File: src/rtl/falco_pkg.sv
// Falco shared types: the AGU->LSU payload and the AGU->LSU queue depth.
package Falco_pkg;

  localparam int AGU_LSU_Q_DEPTH = 4;

  typedef struct packed {
    logic [31:0] pc;
    logic [31:0] addr;
    logic [1:0]  size;
    logic        is_store;
    logic [3:0]  rob_id;
  } agu_pack_t;

  // One queue slot: payload plus its memory-align exception flag.
  typedef struct packed {
    agu_pack_t pack;
    logic      misalign;
  } agu_lsu_entry_t;

endpackage

File: src/rtl/agu_lsu_queue.sv
// AGU->LSU instruction queue that stops accepting behind a misaligned entry.
// Optional AGU_LSU_QUEUE_BYPASS_EN: zero-latency pass-through while the queue is empty.
module agu_lsu_queue
  import Falco_pkg::*;
#(
  parameter int DEPTH = AGU_LSU_Q_DEPTH,
  parameter int CNT_W = $clog2(DEPTH) + 1
) (
  input  logic             clk,
  input  logic             rst,
  input  logic             flush,
  input  logic             in_valid,
  input  agu_pack_t        in_pack,
  input  logic             in_misalign,
  output logic             in_ready,
  output logic             out_valid,
  output agu_pack_t        out_pack,
  output logic             out_misalign,
  input  logic             out_ready,
  output logic [CNT_W-1:0] count
);

  localparam int               PTR_W    = $clog2(DEPTH);
  localparam logic [CNT_W-1:0] CNT_FULL = CNT_W'(DEPTH);
  localparam logic [CNT_W-1:0] CNT_ONE  = CNT_W'(1);
  localparam logic [CNT_W-1:0] CNT_ZERO = {CNT_W{1'b0}};
  localparam logic [PTR_W-1:0] PTR_ONE  = PTR_W'(1);
  localparam logic [PTR_W-1:0] PTR_ZERO = {PTR_W{1'b0}};

  agu_lsu_entry_t   mem_r [DEPTH];
  logic [PTR_W-1:0] rd_ptr_r;
  logic [PTR_W-1:0] wr_ptr_r;
  logic [CNT_W-1:0] count_r;
  logic             block_r;

  agu_lsu_entry_t   head_s;
  logic             empty_s;
  logic             full_s;
  logic             bypass_s;
  logic             push_s;
  logic             pop_s;
  logic             write_s;
  logic             read_s;

  assign head_s = mem_r[rd_ptr_r];
  assign count  = count_r;

  // Handshakes, output selection and which events touch storage.
  always_comb begin
    empty_s  = (count_r == CNT_ZERO);
    full_s   = (count_r == CNT_FULL);
    in_ready = !flush && !block_r && !full_s;
`ifdef AGU_LSU_QUEUE_BYPASS_EN
    bypass_s = empty_s;
`else
    bypass_s = 1'b0;
`endif
    if (bypass_s) begin
      out_valid    = in_valid && !flush;
      out_pack     = in_pack;
      out_misalign = in_misalign;
    end else begin
      out_valid    = !flush && !empty_s;
      out_pack     = head_s.pack;
      out_misalign = head_s.misalign;
    end
    push_s  = in_valid && in_ready;
    pop_s   = out_valid && out_ready;
    // A bypassed entry taken in the same cycle never lands in storage.
    write_s = push_s && !(bypass_s && pop_s);
    read_s  = pop_s && !bypass_s;
  end

  // Pointers, occupancy and exception block; rst outranks flush, flush outranks traffic.
  always_ff @(posedge clk) begin
    if (rst || flush) begin
      rd_ptr_r <= PTR_ZERO;
      wr_ptr_r <= PTR_ZERO;
      count_r  <= CNT_ZERO;
      block_r  <= 1'b0;
    end else begin
      if (write_s) begin
        wr_ptr_r <= wr_ptr_r + PTR_ONE;
      end
      if (read_s) begin
        rd_ptr_r <= rd_ptr_r + PTR_ONE;
      end
      case ({write_s, read_s})
        2'b10:   count_r <= count_r + CNT_ONE;
        2'b01:   count_r <= count_r - CNT_ONE;
        default: count_r <= count_r;
      endcase
      // Setting wins so a pop alongside a misaligned push leaves the queue blocked.
      if (write_s && in_misalign) begin
        block_r <= 1'b1;
      end else if (read_s && head_s.misalign) begin
        block_r <= 1'b0;
      end else begin
        block_r <= block_r;
      end
    end
  end

  // Entry storage; deliberately not reset.
  always_ff @(posedge clk) begin
    if (write_s) begin
      mem_r[wr_ptr_r] <= {in_pack, in_misalign};
    end
  end

endmodule

File: config.mk
export PLATFORM = asap7
export DESIGN_NAME = agu_lsu_queue
export DESIGN_NICKNAME = d
export VERILOG_FILES = /design/src/rtl/falco_pkg.sv /design/src/rtl/agu_lsu_queue.sv
export SDC_FILE = /design/constraint.sdc
export NUM_CORES = 1
export LEC_CHECK = 0
export BUFFER_PORTS_ARGS = -buffer_cell BUFx2_ASAP7_75t_R
export CAP_MARGIN = 5
export CORE_UTILIZATION = 31
export CORNER = TC
export DETAILED_ROUTE_END_ITERATION = 10
export PLACE_DENSITY = 0.58
export SETUP_SLACK_MARGIN = 20.0
export SKIP_LAST_GASP = 1
export SYNTH_ARGS = -nofsm -noshare
export SYNTH_HDL_FRONTEND = slang
export SYNTH_SLANG_ARGS = --single-unit
File: constraint.sdc
# times in ps, capacitances in fF
create_clock -name clk -period 249 [get_ports clk]
set_input_delay 49.8 -clock clk [delete_from_list [all_inputs] [get_ports clk]]
set_output_delay 49.8 -clock clk [all_outputs]
set_load 1 [all_outputs]
# Yosys cells after proc, flatten, opt, wreduce, memory -nomap -nowiden
# Memories as Yosys holds them, arrays and structs flattened. A register that Yosys moved wholly into a read port is not among the register bits.
# Cells that the tools add are included.
op_classes:
  addsub: 4
  n_eq_ne: 3
  mux: 7
  reduce_logical: 15
ops:
  columns: ["operator", "n"]
  rows:
  - ["$logic_and 1x1->1", 7]
  - ["$pmux 3 s2", 1]
  - ["$add 2x1->2 const B", 2]
  - ["$logic_not 1->1", 4]
  - ["$mux 1", 4]
  - ["$mux 2", 2]
  - ["$reduce_bool 2->1", 2]
  - ["$add 3x1->3 const B", 1]
  - ["$eq 3x3->1 const B", 1]
  - ["$logic_not 3->1", 1]
  - ["$sub 3x1->3 const B", 1]
  - ["$eq 2x1->1 const B", 1]
  - ["$eq 2x2->1 const B", 1]
  - ["$logic_or 1x1->1", 1]
word_totals:
  reg_bits: 8
  ram_bits: 288
  inputBits: 77
  out_inout_bits: 77
  wordCells: 34
  memories: 1
mem_list:
  columns: ["memory", "words", "width", "read_ports", "rd_clocked_by_memory_dff", "write_ports", "line_no", "rtl"]
  rows:
  - ["mem_r", 4, 72, 1, 1, 1, "agu_lsu_queue.sv:30", "agu_lsu_entry_t mem_r [DEPTH];"]

# Logic depth before layout (Yosys ltp)
# Gate-level depths: netlist (run 1).
depth:
  word_depth: 7
  ltp_mapped: 9
  ltp_nobuf: 5

# Least setup slack after synthesis (run 1)
# Ideal clock, no wire load.
synth_path:
  path_kind: "register to register"
  start: "reg count_r[1], in the netlist count[1]"
  end: "mem mem_r[0][39] (netlist bit)"
  setup_time_ps: 17.4
  arrival_ps: 260.1
  required_time_ps: 231.6
  path_slack_ps: -28.5
  stages_incl_launch_ff: 9
  n_path_buf: 4
  synth_period_minus_slack_ps: 277.5
  path_cell_list: "DFFHQNx1 -> NAND2x1 -> OR2x2 -> BUFx3 -> AND4x2 -> BUFx12f -> BUFx12f -> BUFx12f -> OA21x2"
synth_between:
  elab_chain_len: 6
synth_lines:
  columns: ["item", "line_no", "rtl"]
  rows:
  - ["from (decl)", "agu_lsu_queue.sv:33", "logic [CNT_W-1:0] count_r;"]
  - ["from (signal assigned)", "agu_lsu_queue.sv:89", "2'b10: count_r <= count_r + CNT_ONE;"]
  - ["from (signal assigned)", "agu_lsu_queue.sv:90", "2'b01: count_r <= count_r - CNT_ONE;"]
  - ["from (signal assigned)", "agu_lsu_queue.sv:91", "default: count_r <= count_r;"]
  - ["$eq 3x3->1", "agu_lsu_queue.sv:51", "full_s = (count_r == CNT_FULL);"]
  - ["$logic_not 1->1", "agu_lsu_queue.sv:52", "in_ready = !flush && !block_r && !full_s;"]
  - ["$logic_and 1x1->1", "agu_lsu_queue.sv:52", null]
  - ["$logic_and 1x1->1", "agu_lsu_queue.sv:67", "push_s = in_valid && in_ready;"]
  - ["$mux 1", "agu_lsu_queue.sv:106", "if (write_s) begin"]
  - ["$mux 1 (implied by the code)", "agu_lsu_queue.sv:107", "mem_r[wr_ptr_r] <= {in_pack, in_misalign};"]
  - ["to (decl)", "agu_lsu_queue.sv:30", null]
# Every way passes these cells.

==> flow_metrics.py, run 1 <==
metrics = {
    "layout": {
        "antenna_cells": 0,
        "syn2layout_area_growth_pct": 21.5,
        "num-nets-final": 1902,
        "drive_gt1_share_pct": 47.8,
        "fillCellCount": 3044,
    },
    "place": {
        "preCtsSetupSlack_ps": -30.8,
        "place.gp.congestion": 0.529,
        "io_buffers": 153,
        "dp_hpwl_mm": 2.83,
    },
    "floorplan": {
        "dieArea_um2": 749,
        "core-area_um2": 636,
        "fp.dieH_um": 27.4,
        "die_x_um": 27.4,
        "row_count": 93,
        "start_util_pct": 31.4,
        "ioPinCount": 154,
    },
    "drt": {
        "antenna_left": 0,
        "routed-via-count": 13600,
        "wl_m2_mm": 1.90,
        "dr.first_iter.drc_count": 311,
        "wl_mm": 4.34,
        "wl_m4_um": 253,
        "avgRoutedWirePerCell_um": 2.10,
        "routed.top_layer": "M5",
        "drc": 0,
        "routed_via_density": 6.56,
        "drt-pass1-iter-count": 4,
        "routed-wl-m3_mm": 2.05,
    },
    "yosys": {
        "synth_area_leaders": "DFFHQNx1 (44%), NOR2x1 (13%), AO21x2 (12%), AO21x1 (8.5%), OA211x2 (4.3%)",
        "synth_top_flop_cell": "DFFHQNx1",
        "synth_area_leader_cell": "DFFHQNx1",
        "synthAdderAreaFrac_pct": 0,
        "yosys-top-cells-count": "DFFHQNx1 (298), NOR2x1 (289), AO21x2 (240)",
        "yosysTopAreaCellShare_pct": 43.5,
        "synth_cells": 1544,
        "synth_seq_cells": 298,
        "yosys.area_share.xor_xnor_pct": 0.321,
        "ys_seq_area_share_pct": 43.5,
        "synth_area_per_cell_um2": 0.129,
        "async_flop_share_pct": 0,
        "synth_simple_gate_area_share_pct": 20.6,
        "synth_compound_area_share_pct": 25.3,
        "syn_nets": 1621,
        "synth_comb_area_leader": "compound AO/OA/AOI/OAI gates",
        "yosysWarnings": 1,
        "synth_most_common_cell": "DFFHQNx1",
        "synth.distinct_cells": 28,
        "synth_area_um2": 200,
    },
    "power": {
        "p_int_w": 0.00289,
        "ir_worst_vdd_mv": 5.66,
        "leakagePower_nw": 253,
        "switching_share_pct": 25.3,
        "p_switching_w": 0.000977,
        "p_clk_share_pct": 29.0,
        "power.density_nw_per_um2": 15900,
        "pwr-share-seq_pct": 50.3,
        "combinationalPowerShare_pct": 20.7,
    },
    "worst_hold_path": {
        "hold_class": "in -> reg",
        "whs_endpoint": "mem_r[0][42]",
        "hold_start": "in_pack[41]",
        "hold_depth": 3,
    },
    "setup_path": {
        "worstPathRequired_ps": 199,
        "reg2reg_depth": 8,
        "path_max_fanout": 25,
        "cp-start-kind": "flop",
        "cp-end-kind": "output pin",
        "cp_data_arrival_time_ps": 325,
        "crit_chain": "BUFx6f, BUFx10, OA211x2, AO21x1, BUFx2",
        "crit-reg2reg-capture": "mem_r[1][12]",
        "ff2ff_setup_slack_ps": -44,
        "reg2reg_from": "count[1]",
        "crit_type": "reg -> out",
        "max_stage_delay_ps": 73,
        "crit_slowest_cell": "DFFHQNx3",
    },
    "cts": {
        "cts_root_buffer": "BUFx8",
        "cts_tree": "done",
        "clkTransAtPathRegs_ps": 18,
        "tritoncts.num_buffers": 18,
        "clock-sinks": 298,
        "htree_num_levels": 1,
        "clk_latency_ps": 88,
        "cts.path.max_buffers": 3,
    },
    "timing": {
        "min_period_over_period_pct": 151,
        "fin_ws_ps": -126,
        "final-hold-violation-count": 0,
        "rsz0062_at_grt": "true",
        "fin_skew_ps": 8.69,
        "fin_crit_ps": 375,
        "maxSlewHeadroom_pct": 71.7,
        "max_freq_mhz": 2670,
        "finalSetupViolations": 369,
        "drv_slew": 0,
        "fin_tns_setup_ps": -17084,
        "tightest_slew_ps": 90.4,
    },
    "global_routing": {
        "grt_overflow": 0,
        "grt_pass1_wl_mm": 6.79,
        "grtUsageTotal_pct": 6.89,
        "grt_pass1_vias": 12900,
        "grt_max_degree": 49,
    },
    "status": {
        "outcome": "finished, violations left",
        "violations": "setup timing",
    },
    "job": {
        "cap_violations": 0,
    },
}
==> worst max-delay path by stage <==
| stage | end | slack [ps] | cells past startpoint |
|---|---|---|---|
| 2_1_floorplan | mem_r[0][39] | -21 | 8 |
| 3_3_place_gp | out_pack[31] | -30 | 5 |
| 3_5_place_dp | out_pack[25] | -31 | 6 |
| 4_1_cts | out_pack[30] | -127 | 5 |
| 5_1_grt | out_pack[54] | -139 | 5 |
| 6_report | out_pack[48] | -126 | 5 |
==> layout make-up <==
cell class / instances / area [µm²] / area share, %
multi-input combinational: 980 / 99.1 / 40.9
sequential: 298 / 86.9 / 35.9
timing repair buffer: 375 / 35.4 / 14.6
clock buffer: 29 / 7.32 / 3.02
tap: 233 / 6.79 / 2.80
inverter: 152 / 6.72 / 2.77
clock inverter: 2 / 0.146 / 0.0601
==> sequential cells by signal, indices dropped and copies added (netlist names), named ones only <==
signal    flops
mem_r       288
wr_ptr_r      2
count         3
block_r       1
rd_ptr_r      2
==> stage by stage <==
| step | cell area (µm²) | power, W | hold slack (ps) | cells | utilization [%] |
|---|---|---|---|---|---|
| global placement | 223 | 0.00274 | 62.7 | 1920 | 35.1 |
| global route | 242 | 0.00398 | 0.0680 | 2069 | 38.1 |
| finish | 242 | 0.00387 | 4.51 | 2069 | 38.1 |
| floorplan | 210 | 0.00259 | 57.2 | 1544 | - |
| CTS | 242 | 0.00389 | 0.123 | 2065 | 38.1 |
| detailed placement | 223 | 0.00275 | 62.9 | 1920 | 35.1 |
==> per-layer routing <==
metal | GRT usage [%] | vias to the layer above
M7 | 0 | -
M6 | 0 | 0
M5 | 1.37 | 0
M4 | 1.36 | 109
M3 | 13.8 | 481
M2 | 16.9 | 7426
M1 | - | 5549
==> cells in the final DEF (no fill, tap or decap), types with 3 or more instances in the layout <==
master and n:
DFFHQNx1 296, NOR2x1 275, BUFx2 251, AO21x2 240
AO21x1 194, INVx1 149, OA211x2 73, BUFx6f 61
AND2x4 53, NAND2x2 51, BUFx3 46, NAND2x1 27
AND2x2 22, BUFx16f 16, NOR2x2 14, BUFx12f 12
BUFx10 7, BUFx4f 7, AND3x1 6, OR3x1 5
AND4x2 4, XNOR2x2 3, BUFx8 3
==> power by group through the flow <==
| stage | Sequential (W) | Clock (W) | Combinational (W) |
|---|---|---|---|
| after global placement | 0.00199 | 0 | 0.000755 |
| after global routing | 0.00195 | 0.00118 | 0.000846 |
| after floorplan | 0.00197 | 0 | 0.000620 |
| after detailed placement | 0.00199 | 0 | 0.000762 |
| final | 0.00195 | 0.00112 | 0.000800 |
| after CTS | 0.00195 | 0.00114 | 0.000806 |
==> worst max-delay path, delay by kind of cell (launching register included) <==
kind / cells / cell delay (ps)
flip-flops: 1 / 73
AO/OA/AOI/OAI: 2 / 65
buffers and inverters: 3 / 83
==> what timing repair did <==
item                                    CTS  global route
pin swaps                                 5             0
hold buffers                             93             4
endpoints found under the hold margin   252             4
gates resized for setup                  53             2
setup buffers                            11             0
endpoints found under the setup margin  372           375
gates cloned                             10             0
==> cell families after synthesis <==
logic type	after synthesis
AOI/OAI and AO/OA	512
xor gates and xnor gates	4
buffers and inverters	266
and+or+nand+nor	464
DFF	298
(Power assumes the default switching activity.)
==> inputs of run 2 (changes only) <==
ABC_AREA = 1   (was unset)
==> run 2 against run 1 <==
  * The run still ends with setup timing unresolved
  * Synthesized cell count decreased by 9.0%
  * Clock-buffer cell count increased by 2
  * Final cell count decreased by 5.1%
  * Worst setup slack improved by 7.3 ps
  * Combinational power decreased by 9.4%
  * Non-clock buffer count increased by 79
  * Flip-flop and latch count unchanged
  * Register-to-register slack got worse by 14 ps
  * Global-route usage increased by 0.49 points
  * Hold slack improved by 0.65 ps
  * Final area increased by 8.8%
  * Critical path type unchanged
  * Highest routed layer unchanged
==> flow_metrics.py, run 2 <==
metrics = {
    "timing": {
        "fin_skew_ps": 7.68,
        "drv_slew": 0,
        "fin_ws_ps": -118,
        "final-hold-violation-count": 0,
        "finalSetupViolations": 372,
        "maxSlewHeadroom_pct": 82.9,
        "max_freq_mhz": 2720,
        "rsz0062_at_grt": "true",
        "fin_crit_ps": 367,
        "min_period_over_period_pct": 148,
        "tightest_slew_ps": 54.8,
    },
    "drt": {
        "drt-pass1-iter-count": 4,
        "routed_via_density": 7.04,
        "wl_m2_mm": 1.97,
        "routed-wl-m3_mm": 2.21,
        "antenna_left": 0,
        "routed-via-count": 13800,
        "wl_m4_um": 343,
        "dr.first_iter.drc_count": 267,
        "drc": 0,
        "wl_mm": 4.62,
        "avgRoutedWirePerCell_um": 2.36,
    },
    "worst_hold_path": {
        "whs_endpoint": "mem_r[2][64]",
        "hold_start": "in_pack[63]",
        "hold_depth": 4,
        "hold_class": "in -> reg",
    },
    "yosys": {
        "async_flop_share_pct": 0,
        "synth_cells": 1405,
        "synth.distinct_cells": 20,
        "synth_area_per_cell_um2": 0.134,
        "synth_top_flop_cell": "DFFHQNx1",
        "syn_nets": 1482,
        "synth_area_um2": 188,
        "ys_seq_area_share_pct": 46.2,
        "yosysTopAreaCellShare_pct": 46.2,
        "yosysWarnings": 1,
        "synth_area_leader_cell": "DFFHQNx1",
        "yosys-top-cells-count": "AO21x1 (436), DFFHQNx1 (298), NOR2x1 (298)",
        "synth_seq_cells": 298,
        "synth_area_leaders": "DFFHQNx1 (46%), AO21x1 (20%), NOR2x1 (14%), AOI21x1 (9.1%), NAND2x1 (3.5%)",
        "synth_most_common_cell": "AO21x1",
    },
    "global_routing": {
        "grt_max_degree": 25,
        "grt_pass1_vias": 12600,
        "grt_overflow": 0,
        "grt_pass1_wl_mm": 6.76,
        "grtUsageTotal_pct": 7.38,
    },
    "setup_path": {
        "crit_chain": "BUFx6f, INVx8, BUFx12f, AO21x1, AO21x1, NAND2x1, BUFx3",
        "crit_slowest_cell": "DFFHQNx3",
        "cp.depth": 7,
        "cp_data_arrival_time_ps": 318,
        "cp-end-kind": "output pin",
        "ff2ff_setup_slack_ps": -58,
        "cp-start-kind": "flop",
        "path_max_fanout": 21,
        "critPathTopFamily": "buffers and inverters",
        "worstPathRequired_ps": 199,
        "reg2reg_from": "block_r",
        "reg2reg_depth": 12,
        "critPathBufInv": 4,
        "crit-reg2reg-capture": "mem_r[3][34]",
        "max_stage_delay_ps": 71,
        "cpMostUsedCell": "AO21x1",
        "crit_type": "reg -> out",
    },
    "floorplan": {
        "ioPinCount": 154,
        "core-area_um2": 597,
        "row_count": 90,
        "dieArea_um2": 709,
        "start_util_pct": 31.5,
        "fp.dieH_um": 26.6,
        "die_x_um": 26.6,
    },
    "status": {
        "violations": "setup timing",
        "outcome": "finished, violations left",
    },
    "place": {
        "io_buffers": 153,
        "place.gp.congestion": 0.544,
        "place_area_um2": 211,
        "dp_hpwl_mm": 2.84,
        "preCtsSetupSlack_ps": -32.3,
    },
    "cts": {
        "htree_num_levels": 1,
        "cts.path.max_buffers": 3,
        "cts_root_buffer": "BUFx8",
        "clock-sinks": 298,
        "clk_latency_ps": 88,
        "tritoncts.num_buffers": 19,
        "clkTransAtPathRegs_ps": 16,
        "cts_tree": "done",
    },
    "layout": {
        "largest_reg_flops": 288,
        "mostFrequentLayoutCells": "AO21x1 (436), DFFHQNx1 (296), NOR2x2 (246)",
        "layout_commonest_cell": "AO21x1",
        "fin_area_um2": 264,
        "regMostFlops": "mem_r",
        "antenna_cells": 0,
        "num-nets-final": 1848,
        "fillCellCount": 2700,
        "syn2layout_area_growth_pct": 40.1,
        "drive_gt1_share_pct": 42.3,
    },
    "power": {
        "power.density_nw_per_um2": 14300,
        "p_total_w": 0.00376,
        "leakagePower_nw": 301,
        "ir_worst_vdd_mv": 5.43,
    },
    "job": {
        "cap_violations": 0,
    },
}
-- run 2: layout make-up --
type / instances / area (µm²) / area share, %
clock inverters: 2 / 0.190 / 0.0719
flip-flops and latches: 298 / 86.9 / 33.0
clock buffers: 31 / 7.60 / 2.88
well taps: 180 / 5.25 / 1.99
multi-input cells: 981 / 106 / 40.1
repair inverters: 1 / 0.117 / 0.0442
repair buffers: 454 / 56.7 / 21.5
inverters: 16 / 0.962 / 0.365
-- run 2: logic make-up after synthesis --
kind of cell | synth area share [%]
AOI/OAI and AO/OA | 29.8
xor gates and xnor gates | 0.0853
DFF | 46.2
buffers and inverters | 5.39
and+or+nand+nor | 18.5
-- run 2: through the flow --
stage / cells / util, % / hold WS [ps] / setup TNS [ps]
2_1_floorplan: 1405 / - / 50.5 / -4681
3_3_place_gp: 1746 / 35.4 / 51.7 / -7038
3_5_place_dp: 1746 / 35.4 / 52.8 / -7649
4_1_cts: 1925 / 40.6 / 0.225 / -18465
5_1_grt: 1963 / 44.2 / 0.583 / -25009
6_report: 1963 / 44.2 / 5.17 / -20483
-- run 2: report_power, final --
part           leakage (nW)  switching, W  total, W  internal (W)
Clock                  11.9      0.000513   0.00115      0.000637
Sequential             66.0      0.000163   0.00189       0.00172
Combinational           223      0.000289  0.000725      0.000436
Total                   301      0.000965   0.00376       0.00280
-- run 2: worst max path at each step --
stage,start,endpoint,slack (ps)
detailed placement,flush,mem_r[1][11],-32
global route,flop,out_misalign,-132
finish,flop,out_misalign,-118
CTS,flop,out_pack[38],-122
floorplan,count[0],mem_r[3][62],-20
global placement,flop,out_pack[38],-30
-- run 2: repair_timing --
item | in CTS | in global routing
cloned | 31 | 22
hold buffers | 98 | 0
pin swaps | 10 | 20
gates resized for setup | 194 | 300
setup endpoints to repair | 374 | 374
hold endpoints to repair | 290 | 0
setup buffers | 17 | 16
-- run 2: worst min-delay path, cell delays in order --
cell and delay (ps):
BUFx2 15, BUFx2 21, NOR2x1 12, AOI21x1 8
-- run 2: per-layer routing --
layer	share of wire [%]	track usage [%]	up-vias
M3	48	14.6	595
M1	-	-	5426
M5	2.3	1.33	0
M2	43	18.3	7705
M7	0	0	-
M4	7.4	1.65	102
M6	0	0	0
